==> config.mk <==
export PLATFORM = ihp-sg13g2
export DESIGN_NAME = mag_comp_seq
export DESIGN_NICKNAME = d
export VERILOG_FILES = /design/src/rtl/mag_comp_seq.sv
export SDC_FILE = /design/constraint.sdc
export NUM_CORES = 1
export LEC_CHECK = 0
export ABC_CLOCK_PERIOD_IN_PS = 1300
export BUFFER_PORTS_ARGS = -buffer_cell sg13g2_buf_2
export CORE_MARGIN = 20
export CORE_UTILIZATION = 56
export CTS_BUF_LIST = sg13g2_buf_16
export DETAILED_ROUTE_END_ITERATION = 12
export PLACE_DENSITY = 0.81
export SLEW_MARGIN = 20
export SYNTH_ARGS = -nofsm -noshare
export SYNTH_HDL_FRONTEND = slang
export SYNTH_SLANG_ARGS = --single-unit
==> constraint.sdc <==
create_clock -name clock -period 1.3 [get_ports clock]
set_input_delay 0 -clock clock [delete_from_list [all_inputs] [get_ports clock]]
set_output_delay 0 -clock clock [all_outputs]
set_load 0.005 [all_outputs]
==> src/rtl/mag_comp_seq.sv <==
// Sequential MSB-first magnitude comparator, DIGIT bits per cycle, signed or unsigned.
// Latency: done pulses n edges after the accept edge (n = first differing digit, or N if equal).
// Backpressure: none; start is ignored while busy, with no queuing.
//
// Ports:
//   clock, reset        rising-edge clock, asynchronous active-high reset
//   start, signed_mode  compare request and mode (1 = two's complement), sampled when idle
//   a, b                WIDTH-bit operands, sampled with start
//   busy, done          compare in progress / one-cycle result-valid pulse
//   a_gt_b/a_lt_b/a_eq_b  registered result flags, held until the next accepted start
//   digits              number of digits examined for the last result (1..WIDTH/DIGIT)
module mag_comp_seq #(
  parameter int WIDTH = 8,
  parameter int DIGIT = 1
) (
  input  logic                                clock,
  input  logic                                reset,
  input  logic                                start,
  input  logic                                signed_mode,
  input  logic [WIDTH-1:0]                    a,
  input  logic [WIDTH-1:0]                    b,
  output logic                                busy,
  output logic                                done,
  output logic                                a_gt_b,
  output logic                                a_lt_b,
  output logic                                a_eq_b,
  output logic [$clog2(WIDTH/DIGIT+1)-1:0]    digits
);

  localparam int N  = WIDTH / DIGIT;
  localparam int CW = $clog2(N + 1);
  localparam logic [CW-1:0] LAST = CW'(N);

  localparam logic [0:0] IDLE = 1'b0;
  localparam logic [0:0] CMP  = 1'b1;

  logic [0:0]       state;
  logic [WIDTH-1:0] sh_a;
  logic [WIDTH-1:0] sh_b;
  logic [CW-1:0]    count;

  // Flipping the sign bit maps two's complement onto offset binary, so the
  // unsigned digit walk below yields the signed ordering.
  logic [WIDTH-1:0] sign_flip;
  assign sign_flip = {signed_mode, {(WIDTH-1){1'b0}}};

  logic [DIGIT-1:0] top_a;
  logic [DIGIT-1:0] top_b;
  assign top_a = sh_a[WIDTH-1 -: DIGIT];
  assign top_b = sh_b[WIDTH-1 -: DIGIT];

  always_ff @(posedge clock or posedge reset) begin
    if (reset) begin
      state  <= IDLE;
      sh_a   <= '0;
      sh_b   <= '0;
      count  <= '0;
      busy   <= 1'b0;
      done   <= 1'b0;
      a_gt_b <= 1'b0;
      a_lt_b <= 1'b0;
      a_eq_b <= 1'b0;
      digits <= '0;
    end else begin
      done <= 1'b0;
      case (state)
        IDLE: begin
          if (start) begin
            sh_a   <= a ^ sign_flip;
            sh_b   <= b ^ sign_flip;
            a_gt_b <= 1'b0;
            a_lt_b <= 1'b0;
            a_eq_b <= 1'b0;
            digits <= '0;
            count  <= CW'(1);
            busy   <= 1'b1;
            state  <= CMP;
          end
        end
        CMP: begin
          if (top_a != top_b) begin
            // First differing digit decides; later digits are irrelevant.
            a_gt_b <= (top_a > top_b);
            a_lt_b <= (top_a < top_b);
            digits <= count;
            done   <= 1'b1;
            busy   <= 1'b0;
            state  <= IDLE;
          end else if (count == LAST) begin
            a_eq_b <= 1'b1;
            digits <= LAST;
            done   <= 1'b1;
            busy   <= 1'b0;
            state  <= IDLE;
          end else begin
            sh_a  <= sh_a << DIGIT;
            sh_b  <= sh_b << DIGIT;
            count <= count + CW'(1);
          end
        end
        default: state <= IDLE;
      endcase
    end
  end

endmodule

==> impl_metrics.tcl, run 1 <==
set metrics [dict create \
    critical_path.max_fanout 8 \
    crit_buf_inv 2 \
    metal4_usage_pct 0 \
    post-cts-setup-buffers 0 \
    synth_common_cells "30 x dfrbpq_1, 26 x o21ai_1, 25 x nand2_1" \
    io_buffer_count 28 \
    well_tap_count 0 \
    status "finished, final reports clean" \
    synth_comb_area_leader "simple AND/OR/NAND/NOR gates" \
    fin_cells 248 \
    finalWorstSetupSlack_ns 0.155 \
    drtPass1Iterations 4 \
    drive_above_1_share_pct 16.5 \
    synth_compound_area_share_pct 19.1 \
    crit_family "buffers and inverters" \
    placed_area_sq_um 3350 \
    fmax_ghz 0.873 \
    endpoint_kind "flip-flop" \
    dieArea_sq_um 12900 \
    drtIter0Drc 103 \
    final_net_count 268 \
    grt_pass1_vias 1566 \
    die_y_um 113 \
    synthFlopType "dfrbpq_1" \
    postSynthCellCount 196 \
    die_w_um 113 \
    htreeDepth 3 \
    slowest_stage "dfrbpq_1" \
    postRouteAntennaNets 0 \
    finalSetupTns_ns 0 \
    period_share_pct 88.1 \
    synth.cell_area_sq_um 3020 \
    coreArea_sq_um 4960 \
    clkSlewWorstSetupHoldPaths_ns 0.02 \
    power_mw 4.76 \
    rsz0062_at_grt "false" \
    dpl.cell_count 237 \
    clock_skew_ns 0.00587 \
    start_kind "flip-flop" \
    drv_fanout 0 \
    synth_cell_types 22 \
    multi_input_area_sq_um 1410 \
    rows 18 \
    ioPinCount 29 \
    grt_usage_pct 7.46 \
    drc 0 \
    synth.top_cell.area_share_pct 48.6 \
    clk_latency_ns 0.16 \
    num-fill-cells 218 \
    grt_pass1_wl_mm 10.3 \
    syn_avg_cell_area_sq_um 15.4 \
    slew_headroom_pct 90.3 \
    critPathArrivalTime_ns 1.17 \
    cts_made_buffers 9 \
    ys_seq_area_share_pct 48.6 \
    critPathRequiredTime_ns 1.32 \
    layout_min_cycle_time_ns 1.15 \
    initial_core_util_pct 60.9 \
    syn_nets 216 \
    grt_util_metal2_pct 21.1 \
    vias_per_cell 6.58 \
    yosys.area.top_type "dfrbpq_1" \
    dp_hpwl_mm 4.60 \
    crit_chain "xor2_1 > buf_1 > buf_1 > a22oi_1 > o21ai_1" \
    pre_cts_ws_ns 0.182 \
    hold_class "in2reg" \
    cts.sinks 30 \
    drv_slew 0 \
    root_buffer "buf_16" \
    synthXorXnorAreaFrac_pct 3.36 \
    grt_max_degree 9 \
    gr-usage-metal3_pct 10.2 \
    maxCapViolations 0 \
    cp_common_cell "buf_1" \
    grt_antenna_before_repair 0 \
    critical_path_class "reg2reg" \
    synthSimpleGateAreaFrac_pct 24.3 \
    grt_busiest_layer "Metal2" \
    muxShareOfSynthArea_pct 0 \
    critPathMaxStageDelay_ns 0.26 \
    cts_resized 0 \
    via_count 1631 \
    stdcell_area_sq_um 3770 \
    wl_per_cell_um 25.6 \
    grt_overflow_total 0 \
    p_per_area_nw_per_um2 1260 \
    n_antenna_cell 0 \
    regArea_sq_um 1470 \
    ys_warn_count 1 \
    leakagePower_nw 103 \
    synth_area_leaders "dfrbpq_1 49%, o21ai_1 7.8%, nand3_1 6.3%, nand2_1 6.0%, a221oi_1 5.8%" \
    wirelength_mm 6.36 \
    finalSetupViolCount 0 \
    gp_routability_congestion 0.473 \
    tightestPinTransition_ns 0.243 \
    tritoncts "built" \
    hold_viol 0 \
    ys_ff_latch 30 \
    vdd_drop_max_v 0.0144 \
    synthToLayoutAreaGrowth_pct 24.7 \
    yosysMostFrequentCell "dfrbpq_1" \
    postCtsHoldBufs 0 \
    clockBufferDepth 2 \
]
## worst paths after layout
path                                        end  cells past startpoint  slack (ns)                 from
max in group asynchronous   sh_b[7]$_DFFE_PP0P_                      3        0.84                reset
min in group asynchronous       state$_DFF_PP0_                      2        0.15                reset
setup / recovery           count[0]$_DFFE_PP0P_                      5        0.15  sh_a[7]$_DFFE_PP0P_
hold / removal              sh_b[2]$_DFFE_PP0P_                      3        0.05                 b[2]
hold reg to reg              a_eq_b$_DFFE_PP0P_                      2        0.29   a_eq_b$_DFFE_PP0P_
setup reg to reg           count[0]$_DFFE_PP0P_                      5        0.15  sh_a[7]$_DFFE_PP0P_
## per-stage QoR
stage / utilization, % / hold WS [ns]
2_1_floorplan: - / 0.139
3_3_place_gp: 67.5 / 0.204
3_5_place_dp: 67.5 / 0.210
4_1_cts: 76.0 / 0.0406
5_1_grt: 76.0 / 0.0498
6_report: 76.0 / 0.0547
## tightest hold or removal path, stage by stage
cell and delay (ns):
buf_2 0.05, a22oi_1 0.06, nand3_1 0.04
## routing by layer
metal   vias to the layer above  wire length [um]
Metal5                        -                 0
Metal4                        0               216
Metal3                       53              2550
Metal2                      756              3590
Metal1                      822                 -
## report_power, final
part           switching [mW]  total (mW)  internal [mW]
clock                   0.340        1.35           1.01
sequential              0.256        2.07           1.82
combinational           0.792        1.34          0.549
## placed cells by master (no fill, tap or decap)
cell type,instances
dfrbpq_1,30
buf_2,30
o21ai_1,26
nand2_1,25
buf_1,24
nand3_1,21
nand2b_1,17
nor2_1,15
a221oi_1,12
buf_16,9
a21oi_1,7
a22oi_1,7
and2_1,6
inv_1,6
xor2_1,4
xnor2_1,3
nor3_2,1
a21oi_2,1
a21o_1,1
nor2b_1,1
nand4_1,1
or2_1,1
## sequential cells by signal, indices dropped and copies added (netlist names)
register and flops:
sh_b 8, done 1, digits 4, a_gt_b 1
state 1, sh_a 8, a_lt_b 1, busy 1
count 4, a_eq_b 1
## cells by family (layout without fill, tap and decap cells)
group,count (synthesis),in the layout
buf+inv,17,69
xor+xnor,7,7
compound gates,54,54
simple gates,88,88
flops,30,30
## area by class of cell
type	count	area share (%)
Clock buffer	9	10.8
Clock inverter	2	0.289
Inverter	4	0.577
Multi-Input combinational cell	149	37.5
Sequential cell	30	39.0
Timing Repair Buffer	54	11.8
(Power assumes the default switching activity.)
==> run 2: changes to the inputs <==
--- a/config.mk
+++ b/config.mk
@@ -8,10 +8,10 @@
 export ABC_CLOCK_PERIOD_IN_PS = 1300
 export BUFFER_PORTS_ARGS = -buffer_cell sg13g2_buf_2
 export CORE_MARGIN = 20
-export CORE_UTILIZATION = 56
+export CORE_UTILIZATION = 45
 export CTS_BUF_LIST = sg13g2_buf_16
 export DETAILED_ROUTE_END_ITERATION = 12
-export PLACE_DENSITY = 0.81
+export PLACE_DENSITY = 0.67
 export SLEW_MARGIN = 20
 export SYNTH_ARGS = -nofsm -noshare
 export SYNTH_HDL_FRONTEND = slang
==> run 2 against run 1 <==
Effect of this change: design area grew 0.67%; critical path depth is the same; core utilization shrank 14 points; cell count grew 1.2%; largest cell class unchanged; largest power group unchanged.
==> impl_metrics.tcl, run 2 (synthesis results as in run 1) <==
set metrics [dict create \
    status "finished, final reports clean" \
    critical_path.max_fanout 7 \
    drtIter0Drc 48 \
    well_tap_count 0 \
    tritoncts "built" \
    critPathArrivalTime_ns 1.18 \
    finalSetupViolCount 0 \
    dpl.cell_count 237 \
    p_per_area_nw_per_um2 1260 \
    via_count 1578 \
    wl_per_cell_um 25.2 \
    wirelength_mm 6.33 \
    critPathMaxStageDelay_ns 0.23 \
    largestRegisters "sh_a x8, sh_b x8" \
    dieArea_sq_um 14900 \
    drive_above_1_share_pct 17.1 \
    postRouteAntennaNets 0 \
    rsz0062_at_grt "false" \
    tightestPinTransition_ns 0.287 \
    layout_common_cells "32 x buf_2, 30 x dfrbpq_1, 26 x o21ai_1" \
    rrSetupSlack_ns 0.14 \
    final_net_count 271 \
    holdPathStages 3 \
    drv_fanout 0 \
    die_y_um 122 \
    start_kind "flip-flop" \
    maxCapViolations 0 \
    ioPinCount 29 \
    grt_pass1_wl_mm 10.2 \
    drtPass1Iterations 4 \
    clkSlewWorstSetupHoldPaths_ns 0.02 \
    cts_made_buffers 9 \
    critical_path_class "reg2reg" \
    cts.sinks 30 \
    die_w_um 122 \
    postCtsHoldBufs 0 \
    fin_cells 251 \
    leakagePower_nw 174 \
    period_share_pct 89.0 \
    grt_overflow_total 0 \
    grt_max_degree 9 \
    drv_slew 0 \
    htreeDepth 3 \
    dp_hpwl_mm 4.68 \
    vias_per_cell 6.29 \
    worstReg2RegStart "count[1]$_DFFE_PP0P_" \
    clock_skew_ns 0.00175 \
    synthToLayoutAreaGrowth_pct 25.6 \
    fmax_ghz 0.865 \
    critPathRequiredTime_ns 1.32 \
    finalSetupTns_ns 0 \
    cts_resized 0 \
    min_from "b[1]" \
    power_mw 4.79 \
    vdd_drop_max_v 0.0146 \
    slew_headroom_pct 88.6 \
    r2r_end "sh_a[6]$_DFFE_PP0P_" \
    final_common_cell "buf_2" \
    hold_viol 0 \
    layout_min_cycle_time_ns 1.16 \
    rows 20 \
    root_buffer "buf_16" \
    post-cts-setup-buffers 0 \
    drc 0 \
    endpoint_kind "flip-flop" \
    initial_core_util_pct 49.0 \
    grt_pass1_vias 1613 \
    grt_antenna_before_repair 0 \
    crit_chain "nor3_2 > nand2_1 > buf_1 > o21ai_1 > a221oi_1" \
    io_buffer_count 28 \
    hold_class "in2reg" \
    n_antenna_cell 0 \
    clockBufferDepth 2 \
    slowest_stage "dfrbpq_1" \
    grt_usage_pct 6.33 \
    worst_r2r_path_depth 5 \
    gp_routability_congestion 0.475 \
    clk_latency_ns 0.16 \
    min_to "sh_b[1]$_DFFE_PP0P_" \
    coreArea_sq_um 6170 \
]
==> run 2: worst max-delay path by stage <==
stage	from	to	slack, ns	cells after the start
after CTS	sh_a[7]$_DFFE_PP0P_	digits[0]$_DFFE_PP0P_	0.09	5
after global placement	count[1]$_DFFE_PP0P_	sh_a[6]$_DFFE_PP0P_	0.18	5
after detailed placement	sh_a[7]$_DFFE_PP0P_	digits[0]$_DFFE_PP0P_	0.11	5
after global routing	count[1]$_DFFE_PP0P_	sh_a[6]$_DFFE_PP0P_	0.04	5
after floorplan	sh_a[7]$_DFFE_PP0P_	sh_a[1]$_DFFE_PP0P_	0.30	4
final	count[1]$_DFFE_PP0P_	sh_a[6]$_DFFE_PP0P_	0.14	5
==> run 2: metal layers <==
layer / track usage (%) / wire length [um]
Metal2: 16.9 / 3550
Metal3: 9.38 / 2620
Metal4: 0 / 169
Metal5: 0 / 0
==> run 2: power breakdown <==
group / internal, mW / switching (mW)
registers: 1.82 / 0.231
clock network: 1.01 / 0.356
logic: 0.568 / 0.807
total: 3.39 / 1.39
==> run 2: critical path: cells and delay by family, from the launching register on <==
family / cells / cell delay, ns
and+or+nand+nor: 2 / 0.41
DFF: 1 / 0.23
buffers and inverters: 1 / 0.19
AOI/OAI and AO/OA: 2 / 0.19
==> run 2: through the flow <==
stage          setup WS (ns)  hold slack, ns  area [sq um]  util (%)
6_report               0.144          0.0530          3800      61.5
5_1_grt               0.0355          0.0461          3800      61.5
4_1_cts               0.0912          0.0406          3770      61.1
3_5_place_dp           0.110           0.212          3350      54.4
3_3_place_gp           0.180           0.205          3350      54.4
2_1_floorplan          0.301           0.139          3020         -
==> run 2: final cells by class <==
cell class / count / area [sq um]
clock buffers: 9 / 408
clock inverters: 2 / 10.9
fillers: 329 / 2370
inverters: 4 / 21.8
multi-input cells: 149 / 1410
flip-flops and latches: 30 / 1470
repair buffers: 57 / 472
==> run 3: changes to the inputs <==
--- a/config.mk
+++ b/config.mk
@@ -12,6 +12,7 @@
 export CTS_BUF_LIST = sg13g2_buf_16
 export DETAILED_ROUTE_END_ITERATION = 12
 export PLACE_DENSITY = 0.67
+export SETUP_SLACK_MARGIN = 0.5
 export SLEW_MARGIN = 20
 export SYNTH_ARGS = -nofsm -noshare
 export SYNTH_HDL_FRONTEND = slang
==> run 3 against run 2 <==
Effect of this change: sequential power about the same; register-to-register slack gained 0.23 ns; power is 6.4% higher; non-clock buffer count increased by 14; die area is the same; clock power is essentially flat; clock-buffer cell count stayed put; routed wire length is 1.3% higher; combinational power increased by 22%; largest cell class unchanged.
==> impl_metrics.tcl, run 3 (synthesis results as in run 1) <==
set metrics [dict create \
    status "finished, final reports clean" \
    clockBufferDepth 2 \
    largestRegisters "sh_a x8, sh_b x8" \
    worstReg2RegStart "count[2]$_DFFE_PP0P_" \
    slew_headroom_pct 90.2 \
    tritoncts "built" \
    finalWorstSetupSlack_ns 0.375 \
    clkPwrFrac_pct 26.7 \
    min_from "b[2]" \
    pwr-share-seq_pct 40.1 \
    drtIter0Drc 96 \
    finalSetupTns_ns 0 \
    wl_per_cell_um 23.9 \
    coreArea_sq_um 6170 \
    finalSetupViolCount 0 \
    hold_viol 0 \
    postRouteAntennaNets 0 \
    power_mw 5.09 \
    crit_chain "nor3_2 > buf_2 > nand2_2 > buf_8 > a221oi_1" \
    via_count 1632 \
    drv_slew 0 \
    start_kind "flip-flop" \
    maxCapViolations 0 \
    critPathRequiredTime_ns 1.30 \
    p_int_mw 3.62 \
    cts.sinks 30 \
    switching_share_pct 28.9 \
    drive_above_1_share_pct 31.0 \
    vdd_drop_max_v 0.00868 \
    layout_min_cycle_time_ns 0.925 \
    p_per_area_nw_per_um2 1260 \
    grt_antenna_before_repair 0 \
    rsz0062_at_grt "true" \
    clk_latency_ns 0.16 \
    num-fill-cells 305 \
    ioPinCount 29 \
    drtPass1Iterations 4 \
    vias_per_cell 6.09 \
    p_switching_mw 1.47 \
    dp_hpwl_mm 4.70 \
    combPwrFrac_pct 33.2 \
    critPathArrivalTime_ns 0.92 \
    r2r_end "sh_b[7]$_DFFE_PP0P_" \
    dpl.cell_count 235 \
    rrSetupSlack_ns 0.37 \
    slowest_stage "a221oi_1" \
    gp_routability_congestion 0.474 \
    endpoint_kind "flip-flop" \
    wirelength_mm 6.41 \
    dieArea_sq_um 14900 \
    clock_skew_ns 0.00632 \
    hold_class "in2reg" \
    initial_core_util_pct 49.0 \
    root_buffer "buf_16" \
    postCtsHoldBufs 0 \
    period_share_pct 71.2 \
    io_buffer_count 28 \
    drc 0 \
    grt_max_degree 9 \
    holdPathStages 3 \
    synthToLayoutAreaGrowth_pct 33.9 \
    htreeDepth 3 \
    holdWs_ns 0.0489 \
    grt_pass1_wl_mm 9.91 \
    die_y_um 122 \
    grt_pass1_vias 1637 \
    crit_buf_inv 2 \
    well_tap_count 0 \
    die_w_um 122 \
    cts_made_buffers 9 \
    min_to "sh_b[2]$_DFFE_PP0P_" \
    critical_path.max_fanout 6 \
    final_net_count 285 \
    drv_fanout 0 \
    leakagePower_nw 165 \
    layout_common_cells "49 x buf_2, 26 x o21ai_1, 24 x dfrbpq_1" \
    rows 20 \
    critical_path_class "reg2reg" \
    final_common_cell "buf_2" \
    clkSlewWorstSetupHoldPaths_ns 0.02 \
    pre_cts_ws_ns 0.225 \
    fin_cells 268 \
    critPathMaxStageDelay_ns 0.19 \
    n_antenna_cell 0 \
    worst_r2r_path_depth 5 \
    grt_overflow_total 0 \
    crit_family "buffers and inverters" \
    fmax_ghz 1.08 \
    grt_usage_pct 6.16 \
    tightestPinTransition_ns 0.246 \
]
run 3: cell types whose count changed in the layout (fill, tap and decap cells not counted), sizes merged:
cell and change:
buf +14, inv +3
run 3: cell type report:
| cell class | count | area [sq um] | share of cell area [%] |
|---|---|---|---|
| clock buffers | 9 | 408 | 10.1 |
| multi-input cells | 149 | 1450 | 35.8 |
| clock inverters | 5 | 27.2 | 0.673 |
| repair buffers | 71 | 657 | 16.2 |
| flip-flops and latches | 30 | 1480 | 36.6 |
| inverters | 4 | 23.6 | 0.583 |
run 3: repair_timing:
item                                    4_1_cts  5_1_grt
hold endpoints to repair                      0        0
setup buffers                                17        2
endpoints found under the setup margin       29       29
pin swaps                                    12        7
cloned                                        0        0
resized for setup                            27        8
run 3: per-stage QoR:
stage	util [%]	area (sq um)
3_3_place_gp	54.3	3350
2_1_floorplan	-	3050
3_5_place_dp	54.3	3350
5_1_grt	65.6	4050
6_report	65.6	4050
4_1_cts	64.8	4000
run 3: worst max-delay path by stage:
stage,start,endpoint,slack (ns),cells past startpoint
finish,count[2]$_DFFE_PP0P_,sh_b[7]$_DFFE_PP0P_,0.37,5
global placement,count[0]$_DFFE_PP0P_,sh_a[5]$_DFFE_PP0P_,0.29,5
global route,sh_a[7]$_DFFE_PP0P_,digits[2]$_DFFE_PP0P_,0.34,5
detailed placement,sh_b[7]$_DFFE_PP0P_,count[3]$_DFFE_PP0P_,0.22,4
floorplan,sh_b[7]$_DFFE_PP0P_,sh_a[1]$_DFFE_PP0P_,0.31,5
CTS,count[1]$_DFFE_PP0P_,sh_b[0]$_DFFE_PP0P_,0.40,5
run 3: tightest hold or removal path: cells and delay by family:
| family | cells | cell delay (ns) |
|---|---|---|
| AOI/OAI and AO/OA | 1 | 0.06 |
| buffers and inverters | 1 | 0.05 |
| and+or+nand+nor | 1 | 0.04 |
run 3: per-layer routing:
| metal | track usage, % | wire [um] | vias up |
|---|---|---|---|
| Metal5 | 0 | 5 | - |
| Metal4 | 0.130 | 252 | 4 |
| Metal3 | 9.18 | 2550 | 57 |
| Metal2 | 16.2 | 3610 | 717 |
| Metal1 | - | - | 854 |
run 3: power by group through the flow:
stage | Combinational, mW | Clock (mW) | Sequential, mW
final | 1.69 | 1.36 | 2.04
after global routing | 1.85 | 1.41 | 2.07
after CTS | 1.60 | 1.37 | 2.03
after detailed placement | 1.30 | 0 | 2.07
after global placement | 1.26 | 0 | 2.05
after floorplan | 0.963 | 0 | 2.00
